## src/rtl/packet_wb_arbiter.sv

```systemverilog
// packet_wb_arbiter
//   Arbitrates the single write path into the packet SRAM. The dispatch source
//   has strict priority, and the NUM_REQ Edge PE requesters share the path
//   round-robin. Each accepted packet lands in one output register. After
//   MAX_BURST back-to-back consumptions a one-cycle SLOT state is inserted so
//   the controller gets an SRAM read opportunity.
//
// Ports:
//   clk, reset        clock, synchronous active-high reset
//   flush             synchronous clear, same effect as reset
//   dp_valid/_packet  dispatch request and packet; dp_ready accepts it
//   req_valid/_packet Edge PE requests; requester i at [i*PKT_W +: PKT_W]
//   req_ready         one-hot accept for the Edge PEs
//   wb_valid/_packet  registered packet to the controller
//   wb_src            source index (NUM_REQ = dispatch)
//   wb_ready          controller consumes wb_* this cycle
//   read_slot         one-cycle pulse: controller may issue an SRAM read
//   busy              anything pending, held or in flight
module packet_wb_arbiter #(
  parameter int NUM_REQ   = 4,
  parameter int PKT_W     = 64,
  parameter int MAX_BURST = 4
) (
  input  logic                       clk,
  input  logic                       reset,
  input  logic                       flush,
  input  logic                       dp_valid,
  input  logic [PKT_W-1:0]           dp_packet,
  output logic                       dp_ready,
  input  logic [NUM_REQ-1:0]         req_valid,
  input  logic [NUM_REQ*PKT_W-1:0]   req_packet,
  output logic [NUM_REQ-1:0]         req_ready,
  output logic                       wb_valid,
  output logic [PKT_W-1:0]           wb_packet,
  output logic [$clog2(NUM_REQ+1)-1:0] wb_src,
  input  logic                       wb_ready,
  output logic                       read_slot,
  output logic                       busy
);

  localparam int SRC_W = $clog2(NUM_REQ + 1);
  localparam int PTR_W = $clog2(NUM_REQ);
  localparam int CNT_W = $clog2(MAX_BURST + 1);

  typedef enum logic {RUN, SLOT} state_t;

  state_t             state_q, state_d;
  logic               wb_valid_q, wb_valid_d;
  logic [PKT_W-1:0]   wb_packet_q, wb_packet_d;
  logic [SRC_W-1:0]   wb_src_q, wb_src_d;
  logic [PTR_W-1:0]   rr_ptr_q, rr_ptr_d;
  logic [CNT_W-1:0]   burst_cnt_q, burst_cnt_d;

  logic               clr;
  logic               consume;
  logic               burst_hit;
  logic               load_en;
  logic               dp_grant;
  logic               pe_grant;
  logic               pe_found;
  logic [PTR_W-1:0]   pe_idx;
  logic [PKT_W-1:0]   req_pkt_arr [NUM_REQ];

  assign clr     = reset | flush;
  assign consume = wb_valid_q & wb_ready;
  // The MAX_BURST-th consumption closes the burst; no new load that cycle so
  // the output register is empty while the controller reads.
  assign burst_hit = consume && (burst_cnt_q == CNT_W'(MAX_BURST - 1));
  // clr is folded in so no handshake completes while reset/flush is high.
  assign load_en = (state_q == RUN) && (!wb_valid_q || wb_ready) && !burst_hit && !clr;

  for (genvar gi = 0; gi < NUM_REQ; gi++) begin : g_unpack
    assign req_pkt_arr[gi] = req_packet[gi*PKT_W +: PKT_W];
  end

  // Round-robin search starting at rr_ptr, wrapping modulo NUM_REQ. The sum
  // is one bit wider so non-power-of-two NUM_REQ wraps correctly.
  always_comb begin
    logic [PTR_W:0] sum;
    pe_found = 1'b0;
    pe_idx   = '0;
    sum      = '0;
    for (int k = 0; k < NUM_REQ; k++) begin
      sum = {1'b0, rr_ptr_q} + (PTR_W+1)'(k);
      if (sum >= (PTR_W+1)'(NUM_REQ)) begin
        sum = sum - (PTR_W+1)'(NUM_REQ);
      end
      if (!pe_found && req_valid[sum[PTR_W-1:0]]) begin
        pe_found = 1'b1;
        pe_idx   = sum[PTR_W-1:0];
      end
    end
  end

  assign dp_grant = load_en & dp_valid;
  assign pe_grant = load_en & !dp_valid & pe_found;
  assign dp_ready = dp_grant;

  for (genvar gi = 0; gi < NUM_REQ; gi++) begin : g_ready
    assign req_ready[gi] = pe_grant && (pe_idx == PTR_W'(gi));
  end

  always_comb begin
    state_d     = state_q;
    wb_valid_d  = wb_valid_q;
    wb_packet_d = wb_packet_q;
    wb_src_d    = wb_src_q;
    rr_ptr_d    = rr_ptr_q;
    burst_cnt_d = burst_cnt_q;

    if (state_q == SLOT) begin
      state_d = RUN;
    end

    // A RUN cycle with an empty output register is a natural read gap, so the
    // burst count restarts there.
    if (burst_hit) begin
      burst_cnt_d = '0;
      state_d     = SLOT;
    end else if (consume) begin
      burst_cnt_d = burst_cnt_q + CNT_W'(1);
    end else if ((state_q == RUN) && !wb_valid_q) begin
      burst_cnt_d = '0;
    end

    if (dp_grant) begin
      wb_valid_d  = 1'b1;
      wb_packet_d = dp_packet;
      wb_src_d    = SRC_W'(NUM_REQ);
    end else if (pe_grant) begin
      wb_valid_d  = 1'b1;
      wb_packet_d = req_pkt_arr[pe_idx];
      wb_src_d    = SRC_W'(pe_idx);
      rr_ptr_d    = (pe_idx == PTR_W'(NUM_REQ - 1)) ? '0 : pe_idx + PTR_W'(1);
    end else if (consume) begin
      wb_valid_d = 1'b0;
    end
  end

  always_ff @(posedge clk) begin
    if (clr) begin
      state_q     <= RUN;
      wb_valid_q  <= 1'b0;
      wb_packet_q <= '0;
      wb_src_q    <= '0;
      rr_ptr_q    <= '0;
      burst_cnt_q <= '0;
    end else begin
      state_q     <= state_d;
      wb_valid_q  <= wb_valid_d;
      wb_packet_q <= wb_packet_d;
      wb_src_q    <= wb_src_d;
      rr_ptr_q    <= rr_ptr_d;
      burst_cnt_q <= burst_cnt_d;
    end
  end

  assign wb_valid  = wb_valid_q;
  assign wb_packet = wb_packet_q;
  assign wb_src    = wb_src_q;
  assign read_slot = (state_q == SLOT) && !clr;
  assign busy      = wb_valid_q | dp_valid | (|req_valid);

endmodule

```

## config.mk

```make
export PLATFORM = asap7
export DESIGN_NAME = packet_wb_arbiter
export DESIGN_NICKNAME = d
export VERILOG_FILES = /design/src/rtl/packet_wb_arbiter.sv
export SDC_FILE = /design/constraint.sdc
export NUM_CORES = 1
export LEC_CHECK = 0
export BUFFER_PORTS_ARGS = -buffer_cell BUFx2_ASAP7_75t_R
export CAP_MARGIN = 5
export CORE_MARGIN = 1
export CORE_UTILIZATION = 23
export CORNER = BC
export DETAILED_ROUTE_END_ITERATION = 8
export PLACE_DENSITY = 0.6
export SLEW_MARGIN = 20
export SYNTH_ARGS = -nofsm -noshare
export SYNTH_HDL_FRONTEND = slang
export SYNTH_SLANG_ARGS = --single-unit
```

## constraint.sdc

```tcl
# times in ps, capacitances in fF
create_clock -name clk -period 225 [get_ports clk]
set_clock_uncertainty 5 [all_clocks]
set_input_delay 11.25 -clock clk [delete_from_list [all_inputs] [get_ports clk]]
set_output_delay 11.25 -clock clk [all_outputs]
set_load 0.5 [all_outputs]
```

==> results.py, run 1 <==
metrics = {
    "outcome": {
        "status": "finished with violations",
        "violations": "setup timing",
    },
    "grt": {
        "grt_overflow": 0,
        "first_global_vias": 10407,
        "track_usage": 0.102,
        "grt_pass1_wl_microns": 5710,
        "grt_max_degree": 72,
    },
    "timing": {
        "finalCritPeriodShare": 1.14,
        "worst_pin_slew_ps": 109,
        "hold_viol_final": 0,
        "rsz0062_at_grt": "yes",
        "fin_setup_tns_ps": -690,
        "fmax_mhz": 3900,
        "setup_viol": 69,
        "period_minus_slack_ps": 256,
        "slew-limit-headroom": 0.660,
        "drv_slew": 0,
        "setup_ws_ps": -31.2,
    },
    "synth": {
        "synthesis.area_sq_um": 84.1,
        "synth_seq_cells": 74,
        "synth.top_cell.area_share": 0.257,
        "synth_cell_type_count": 29,
        "ys_seq_area_frac": 0.257,
        "synth_nets": 1025,
        "syn_avg_cell_area_sq_um": 0.121,
        "ys_warn_count": 1,
        "synthCells": 696,
        "synth_area_leaders": "DFFHQNx1, OA211x2, AO21x1",
        "yosys.area.top_type": "DFFHQNx1",
    },
    "placement": {
        "port_buffers": 403,
        "dp_hpwl_microns": 2790,
        "dp_cells": 1200,
        "gp_congestion": 0.578,
    },
    "final_layout": {
        "drive_gt1_frac": 0.744,
        "area_delta_synth_final_pct": 77.9,
        "antenna_cells": 0,
        "nets": 1766,
        "layout.cells.non_filler": 1580,
        "nFillCells": 1776,
    },
    "floorplanning": {
        "die_width_microns": 21.1,
        "row_count": 70,
        "die_h_microns": 21.1,
        "core-area_sq_um": 360,
        "die_area_sq_um": 446,
        "design.portCount": 404,
        "start_util": 0.233,
    },
    "setup_path": {
        "crit_chain": "BUFx3 -> NAND2x1 -> OA211x2 -> BUFx6f -> BUFx12f -> OA211x2 -> AO21x1 -> AO222x2",
        "slowest_stage": "OA211x2",
        "slowest_delay_ps": 44,
        "cpMostUsedCell": "OA211x2",
        "crit_path_max_fanout": 55,
        "crit_type": "reg -> reg",
        "cp_data_arrival_time_ps": 299,
        "startpoint_type": "register",
        "cp-end-kind": "register",
        "worstPathRequired_ps": 268,
    },
    "cts": {
        "cts-root-buf": "BUFx4",
        "cts_buffer_depth": 2,
        "htreeDepth": 3,
        "insertion_delay_ps": 49,
        "cts_tree": "done",
        "cts_inserted_buffers": 9,
        "cts_sinks": 74,
        "clk_pin_slew_worst_paths_ps": 19,
    },
    "routing": {
        "drcViolationCount": 0,
        "drtIter0Drc": 325,
        "antenna_left": 0,
        "vias": 11586,
        "dr.pass1.iters": 4,
        "via_per_inst": 7.33,
        "wirelength_microns": 4060,
        "post_drt_wl_per_cell_microns": 2.57,
    },
    "pwr": {
        "p_per_area_mw_per_mm2": 11300,
        "leakage_nw": 99.6,
        "peakVddDrop_mv": 4.44,
    },
    "min_path": {
        "hold_class": "in -> reg",
    },
    "job": {
        "drv_cap": 0,
    },
}
-- through the flow --
stage	worst slack, ps	hold WS (ps)	total power [mW]	utilization	cell area (sq um)
detailed placement	-8.89	31.4	1.11	0.324	117
global placement	-6.08	31.2	1.11	0.324	117
floorplan	12.5	14.6	0.901	-	84.1
global route	-26.3	0.0687	1.73	0.415	150
finish	-31.2	3.53	1.68	0.415	150
CTS	-12.1	-13.2	1.63	0.390	141
-- synth_stat cells --
library cell / instances
OR3x1: 1
OA21x2: 6
NAND2x1: 4
OR4x1: 2
AND4x1: 1
AO222x2: 64
OAI21x1: 2
AND3x1: 8
XNOR2x2: 2
BUFx4f: 1
OR2x2: 3
OA211x2: 134
AO32x1: 64
OR5x1: 2
BUFx2: 79
AND5x1: 2
AOI221x1: 1
INVx3: 1
AO21x1: 130
DFFHQNx1: 74
AND2x4: 1
AND3x2: 1
INVx1: 77
BUFx6f: 9
INVx2: 1
BUFx3: 12
NOR2x1: 7
AOI211x1: 1
AND2x2: 6
-- cells in the final DEF, fill, tap and decap left out, types with 3 or more instances in the layout --
cell / count
BUFx3: 49
BUFx4: 10
AO21x1: 130
DFFHQNx1: 73
INVx1: 76
OR2x2: 3
OA21x2: 6
AO222x2: 64
OA211x2: 134
BUFx2: 731
BUFx12f: 17
BUFx6f: 28
AND3x1: 8
BUFx4f: 6
NOR2x1: 5
NAND2x1: 3
AO32x1: 64
AND2x2: 5
-- area by class of cell --
type	count	area, sq um	area share
Multi-Input combinational cell	442	51.5	0.344
Sequential cell	74	21.6	0.144
Clock buffer	14	2.01	0.0135
Timing Repair Buffer	831	66.9	0.447
Inverter	79	3.51	0.0235
Tap cell	140	4.08	0.0273
-- critical path, delay by kind of cell (launching register included) --
kind                   cells  cell delay, ps
and+or+nand+nor            1               5
AOI/OAI and AO/OA          4             120
buffers and inverters      3              48
DFF                        1              42
-- report_power, final --
group / total, mW / internal (mW) / switching, mW
Sequential: 0.541 / 0.533 / 0.00784
Combinational: 0.726 / 0.451 / 0.276
Clock: 0.417 / 0.230 / 0.186
-- path summary, 6_finish.rpt --
path | startpoint | end | slack, ps | depth (start not counted)
hold reg to reg | burst_cnt_q[2]$_SDFFE_PP0P_ | burst_cnt_q[2]$_SDFFE_PP0P_ | 45 | 2
setup reg to reg | rr_ptr_q[0]$_SDFFE_PP0P_ | wb_packet[7]$_SDFFE_PP0P_ | -31 | 8
hold / removal | dp_packet[40] | wb_packet[40]$_SDFFE_PP0P_ | 4 | 4
setup / recovery | rr_ptr_q[0]$_SDFFE_PP0P_ | wb_packet[7]$_SDFFE_PP0P_ | -31 | 8
-- what timing repair did --
action	in CTS	in global routing
hold buffers	249	83
gates resized for setup	29	34
endpoints found under the hold margin	67	64
pin swaps	19	16
setup buffers	19	7
gates cloned	4	5
endpoints found under the setup margin	51	69
-- state kept, by name, summed over array words and instances, names as in the netlist --
name / cells
wb_packet: 64
burst_cnt_q: 3
wb_src: 3
rr_ptr_q: 2
state_q: 1
wb_valid: 1
-- per-layer routing --
layer  wire (microns)  part of all wire  track usage
M6                  0                 0            0
M2               1390              0.34        0.218
M7                  0                 0            0
M5                352             0.087       0.0576
M4                482              0.12       0.0353
M3               1830              0.45        0.189
-- cells by family (layout without fill, tap and decap cells) --
kind of cell | after synthesis | in the layout | share of synthesized area
buffers and inverters | 180 | 924 | 0.140
and+or+nand+nor | 38 | 38 | 0.0423
AOI/OAI and AO/OA | 402 | 402 | 0.558
xor gates and xnor gates | 2 | 2 | 0.00381
DFF | 74 | 74 | 0.257
Power figures use the tool's default switching activity.
==> run 2, diff against run 1 <==
Settings changed: ABC_AREA set to 1, PLACE_DENSITY 0.6 to 0.57.
==> results.py, run 2 <==
metrics = {
    "outcome": {
        "status": "finished with violations",
        "violations": "setup timing",
    },
    "setup_path": {
        "worstPathRequired_ps": 254,
        "cp-end-kind": "register",
        "crit_path_max_fanout": 8,
        "startpoint_type": "register",
        "cp_data_arrival_time_ps": 325,
        "crit_type": "reg -> reg",
    },
    "pwr": {
        "p_per_area_mw_per_mm2": 11000,
        "peakVddDrop_mv": 3.72,
        "leakage_nw": 130,
    },
    "placement": {
        "dp_hpwl_microns": 3460,
        "port_buffers": 403,
        "preCtsSetupSlack_ps": -56.7,
        "gp_congestion": 0.580,
    },
    "final_layout": {
        "mostFrequentLayoutCell": "BUFx2",
        "largest_reg_flops": 64,
        "nFillCells": 2369,
        "fin_util": 0.387,
        "area_delta_synth_final_pct": 66.4,
        "antenna_cells": 0,
        "final_cell_mix": "BUFx2, INVx1, NAND2x1, AOI21x1, NOR2x1",
        "nets": 2309,
        "drive_gt1_frac": 0.499,
    },
    "synth": {
        "synth_ff_type": "DFFHQNx1",
        "yosys.area.top_type": "AOI21x1",
        "synthesis.area_sq_um": 118,
        "synth_cell_type_count": 26,
        "synth_nets": 1440,
        "synth.most_common_cell": "INVx1",
        "synth_top_cells_by_count": "INVx1, NAND2x1, AOI21x1",
        "synth.top_cell.area_share": 0.198,
        "ys_seq_area_frac": 0.183,
        "synthCells": 1111,
        "synth_seq_cells": 74,
        "synth_area_leaders": "AOI21x1, DFFHQNx1, NAND2x1",
        "syn_avg_cell_area_sq_um": 0.106,
        "async_reset_ff_frac": 0,
        "ys_warn_count": 1,
    },
    "timing": {
        "rsz0062_at_grt": "yes",
        "setup_viol": 75,
        "fin_setup_tns_ps": -4491,
        "hold_viol_final": 0,
        "hold-worst-slack_ps": 3.12,
        "worst_pin_slew_ps": 97.0,
        "fmax_mhz": 3380,
        "period_minus_slack_ps": 296,
        "drv_slew": 0,
        "setup_ws_ps": -71.2,
        "finalCritPeriodShare": 1.32,
        "slew-limit-headroom": 0.697,
    },
    "grt": {
        "grt_pass1_wl_microns": 6840,
        "first_global_vias": 12920,
        "grt_max_degree": 19,
        "track_usage": 0.0899,
        "grt_overflow": 0,
    },
    "floorplanning": {
        "die_width_microns": 24.6,
        "design.portCount": 404,
        "die_area_sq_um": 606,
        "row_count": 83,
        "core-area_sq_um": 506,
        "start_util": 0.233,
        "die_h_microns": 24.6,
    },
    "routing": {
        "via_per_inst": 5.99,
        "drcViolationCount": 0,
        "wirelength_microns": 4490,
        "dr.pass1.iters": 4,
        "post_drt_wl_per_cell_microns": 2.09,
        "drtIter0Drc": 118,
        "antenna_left": 0,
        "vias": 12869,
    },
    "cts": {
        "cts_sinks": 74,
        "cts_inserted_buffers": 9,
        "htreeDepth": 3,
        "insertion_delay_ps": 43,
        "cts_buffer_depth": 2,
        "clk_pin_slew_worst_paths_ps": 12,
        "cts_tree": "done",
        "cts-root-buf": "BUFx8",
    },
    "job": {
        "drv_cap": 0,
    },
    "min_path": {
        "hold_class": "in -> reg",
    },
}
## run 2: cell types whose count changed in the layout (fill, tap and decap cells not counted), moves of 64 or more
cell     delta
AOI22x1    +64
INVx1     +140
OA211x2   -131
AO21x1    -123
NAND2x1   +200
AOI21x1   +200
NOR2x1    +146
NAND3x1    +64
AO32x1     -64
AO222x2    -64
## run 2: path summary, 6_finish.rpt
kind	start	end	slack (ps)	depth (start not counted)
setup / recovery	rr_ptr_q[0]$_SDFFE_PP0P_	wb_packet[7]$_SDFFE_PP0P_	-71	15
hold / removal	req_packet[28]	wb_packet[28]$_SDFFE_PP0P_	3	7
setup reg to reg	rr_ptr_q[0]$_SDFFE_PP0P_	wb_packet[7]$_SDFFE_PP0P_	-71	15
hold reg to reg	burst_cnt_q[2]$_SDFFE_PP0P_	burst_cnt_q[2]$_SDFFE_PP0P_	37	2
## run 2: repair_timing
item                                    CTS  global route
hold buffers                            348             0
resized for setup                        30             6
pin swaps                                11             6
endpoints found under the hold margin    67             0
endpoints found under the setup margin   75            75
cloned                                    1             0
setup buffers                            22            10
## run 2: cells by family (layout without fill, tap and decap cells)
family          Yosys count  in the layout  share of synthesized area
flops                    74             74                      0.183
xor+xnor                  2              2                    0.00272
buf+inv                 300           1173                      0.141
compound gates          286            286                      0.298
simple gates            449            449                      0.376
## run 2: per-stage QoR
stage               area [sq um]  total power [mW]  std cells
detailed placement           163              1.52       1756
floorplan                    120              1.19       1111
global placement             163              1.51       1756
CTS                          195              2.16       2141
global route                 196              2.23       2150
finish                       196              2.15       2150
## run 2: final cells by class
type | instances | area (sq um) | area share
inverters | 222 | 9.81 | 0.0501
multi-input cells | 737 | 80.6 | 0.411
clock buffers | 14 | 2.30 | 0.0118
well taps | 166 | 4.84 | 0.0247
clock inverters | 1 | 0.0729 | 0.000372
repair buffers | 936 | 76.7 | 0.391
flip-flops and latches | 74 | 21.6 | 0.110
## run 2: where the power goes
part	switching [mW]	leakage, nW	internal (mW)	total (mW)
sequential	0.00448	12.2	0.517	0.522
clock	0.200	2.05	0.264	0.464
combinational	0.608	116	0.560	1.17
## run 2: per-layer routing
metal | up-vias | global-route usage | wire (microns)
M2 | 6620 | 0.188 | 1600
M4 | 191 | 0.0353 | 521
M5 | 0 | 0.0331 | 239
M1 | 5197 | - | -
M7 | - | 0 | 0
M6 | 0 | 0 | 0
M3 | 861 | 0.183 | 2130
## run 2: critical path, cell delays in order (launching register included)
cell,delay (ps)
DFFHQNx2,49
BUFx6f,19
XNOR2x2,31
OAI21x1,8
NAND2x1,13
NAND2x2,17
NOR2x1,14
INVx1,10
OAI21x1,12
BUFx6f,15
BUFx3,15
BUFx4f,17
BUFx6f,20
NAND3x1,15
NAND2x1,8
AOI21x1,9
==> run 3, diff against run 2 <==
Settings changed: ABC_CLOCK_PERIOD_IN_PS set to 225, CELL_PAD_IN_SITES_DETAIL_PLACEMENT set to 2, CELL_PAD_IN_SITES_GLOBAL_PLACEMENT set to 2, PLACE_DENSITY 0.57 to not set, PLACE_DENSITY_LB_ADDON set to 0.1.
==> results.py, run 3 (synthesis results as in run 2) <==
metrics = {
    "routing": {
        "via_per_inst": 6.11,
        "wirelength_microns": 5590,
        "drtIter0Drc": 114,
        "vias": 13338,
        "post_drt_wl_per_cell_microns": 2.56,
        "drcViolationCount": 0,
        "antenna_left": 0,
        "dr.pass1.iters": 4,
    },
    "timing": {
        "setup_viol": 75,
        "fmax_mhz": 3270,
        "finalCritPeriodShare": 1.36,
        "period_minus_slack_ps": 306,
        "worst_pin_slew_ps": 80.3,
        "rsz0062_at_grt": "yes",
        "drv_slew": 0,
        "hold_viol_final": 0,
        "slew-limit-headroom": 0.749,
        "setup_ws_ps": -80.9,
    },
    "grt": {
        "grt_max_degree": 17,
        "track_usage": 0.110,
        "grt_pass1_wl_microns": 8150,
        "grt_overflow": 0,
        "first_global_vias": 13746,
    },
    "floorplanning": {
        "die_h_microns": 24.6,
        "die_area_sq_um": 606,
        "row_count": 83,
        "start_util": 0.233,
        "die_width_microns": 24.6,
        "design.portCount": 404,
        "core-area_sq_um": 506,
    },
    "final_layout": {
        "nFillCells": 3484,
        "layout.cells.non_filler": 2184,
        "mostFrequentLayoutCell": "BUFx2",
        "drive_gt1_frac": 0.552,
        "regArea_sq_um": 21.6,
        "final_cell_mix": "BUFx2, INVx1, AOI21x1, NAND2x1, NOR2x1",
        "area_delta_synth_final_pct": 80.6,
        "antenna_cells": 0,
        "largest_reg_flops": 64,
        "nets": 2342,
        "multi_input_area_sq_um": 88.5,
        "fin_area_sq_um": 213,
    },
    "cts": {
        "insertion_delay_ps": 45,
        "htreeDepth": 3,
        "cts-root-buf": "BUFx8",
        "cts_inserted_buffers": 9,
        "cts_buffer_depth": 2,
        "cts_tree": "done",
        "cts_sinks": 74,
        "clk_pin_slew_worst_paths_ps": 13,
    },
    "placement": {
        "port_buffers": 403,
        "gp_congestion": 0.563,
        "placed_area_sq_um": 162,
        "dp_hpwl_microns": 3960,
        "dp_cells": 1742,
    },
    "outcome": {
        "violations": "setup timing",
        "status": "finished with violations",
    },
    "setup_path": {
        "cp_data_arrival_time_ps": 290,
        "crit_path_max_fanout": 6,
        "cp-end-kind": "output pin",
        "worstPathRequired_ps": 209,
        "startpoint_type": "register",
        "crit_type": "reg -> out",
    },
    "pwr": {
        "finalPower_mw": 2.47,
        "peakVddDrop_mv": 3.03,
        "leakage_nw": 147,
        "p_per_area_mw_per_mm2": 11600,
    },
    "min_path": {
        "hold_class": "in -> reg",
    },
    "job": {
        "drv_cap": 0,
    },
}
run 3: changes by cell type in the layout (fill, tap and decap cells not counted), sizes merged:
cell | previous run | this run
INV | 223 | 224
BUF | 950 | 983
run 3: worst max-delay path: stages, from the launching register on:
cell      delay [ps]
DFFHQNx2          51
BUFx6f            19
BUFx6f            12
NOR2x2            10
NOR2x2            14
NOR2x2            12
NOR2x1            13
NAND2x2           15
NOR2x1            11
INVx1             10
OAI21x1           11
BUFx6f            17
NAND2x2            9
AO21x1            14
INVx1              9
BUFx3             13
run 3: worst paths after layout:
check | cells after the start | slack (ps) | start | to
worst min register to register | 2 | 37 | burst_cnt_q[2]$_SDFFE_PP0P_ | burst_cnt_q[2]$_SDFFE_PP0P_
worst max-delay path | 15 | -81 | rr_ptr_q[0]$_SDFFE_PP0P_ | req_ready[2]
worst min-delay path | 7 | 1 | req_packet[46] | wb_packet[46]$_SDFFE_PP0P_
worst max register to register | 18 | -76 | rr_ptr_q[0]$_SDFFE_PP0P_ | wb_packet[6]$_SDFFE_PP0P_
run 3: layout make-up:
type                            instances  share of cell area
Multi-Input combinational cell        737               0.416
Clock inverter                          2            0.000686
Clock buffer                           14              0.0122
Sequential cell                        74               0.102
Timing Repair Buffer                  969               0.400
Inverter                              222              0.0460
Tap cell                              166              0.0228
run 3: layer usage:
metal / up-vias / global-route usage / wire length (microns)
M3: 635 / 0.224 / 2680
M6: 0 / 0 / 0
M5: 4 / 0.0422 / 329
M2: 7224 / 0.233 / 2180
M7: - / 0 / 0
M1: 5231 / - / -
M4: 244 / 0.0349 / 406
run 3: power by group:
part / internal (mW) / switching, mW / leakage (nW) / total (mW)
clock: 0.306 / 0.221 / 2.41 / 0.527
combinational: 0.697 / 0.724 / 133 / 1.42
sequential: 0.517 / 0.00443 / 12.2 / 0.521
total: 1.52 / 0.949 / 147 / 2.47
run 3: repair_timing:
action / 4_1_cts / 5_1_grt
setup endpoints to repair: 75 / 76
resized for setup: 204 / 46
endpoints found under the hold margin: 67 / 0
setup buffers: 38 / 21
gates cloned: 15 / 1
hold buffers: 362 / 0
pin swaps: 145 / 85
run 3: stage by stage:
step / TNS (ps) / worst slack [ps] / util / hold WS (ps)
floorplan: -2714 / -41.1 / - / 10.7
global placement: -3790 / -56.2 / 0.319 / 23.8
detailed placement: -3981 / -60.0 / 0.319 / 24.1
CTS: -4569 / -87.3 / 0.412 / -2.14
global route: -5926 / -96.3 / 0.420 / 0.850
finish: -4999 / -80.9 / 0.420 / 1.10
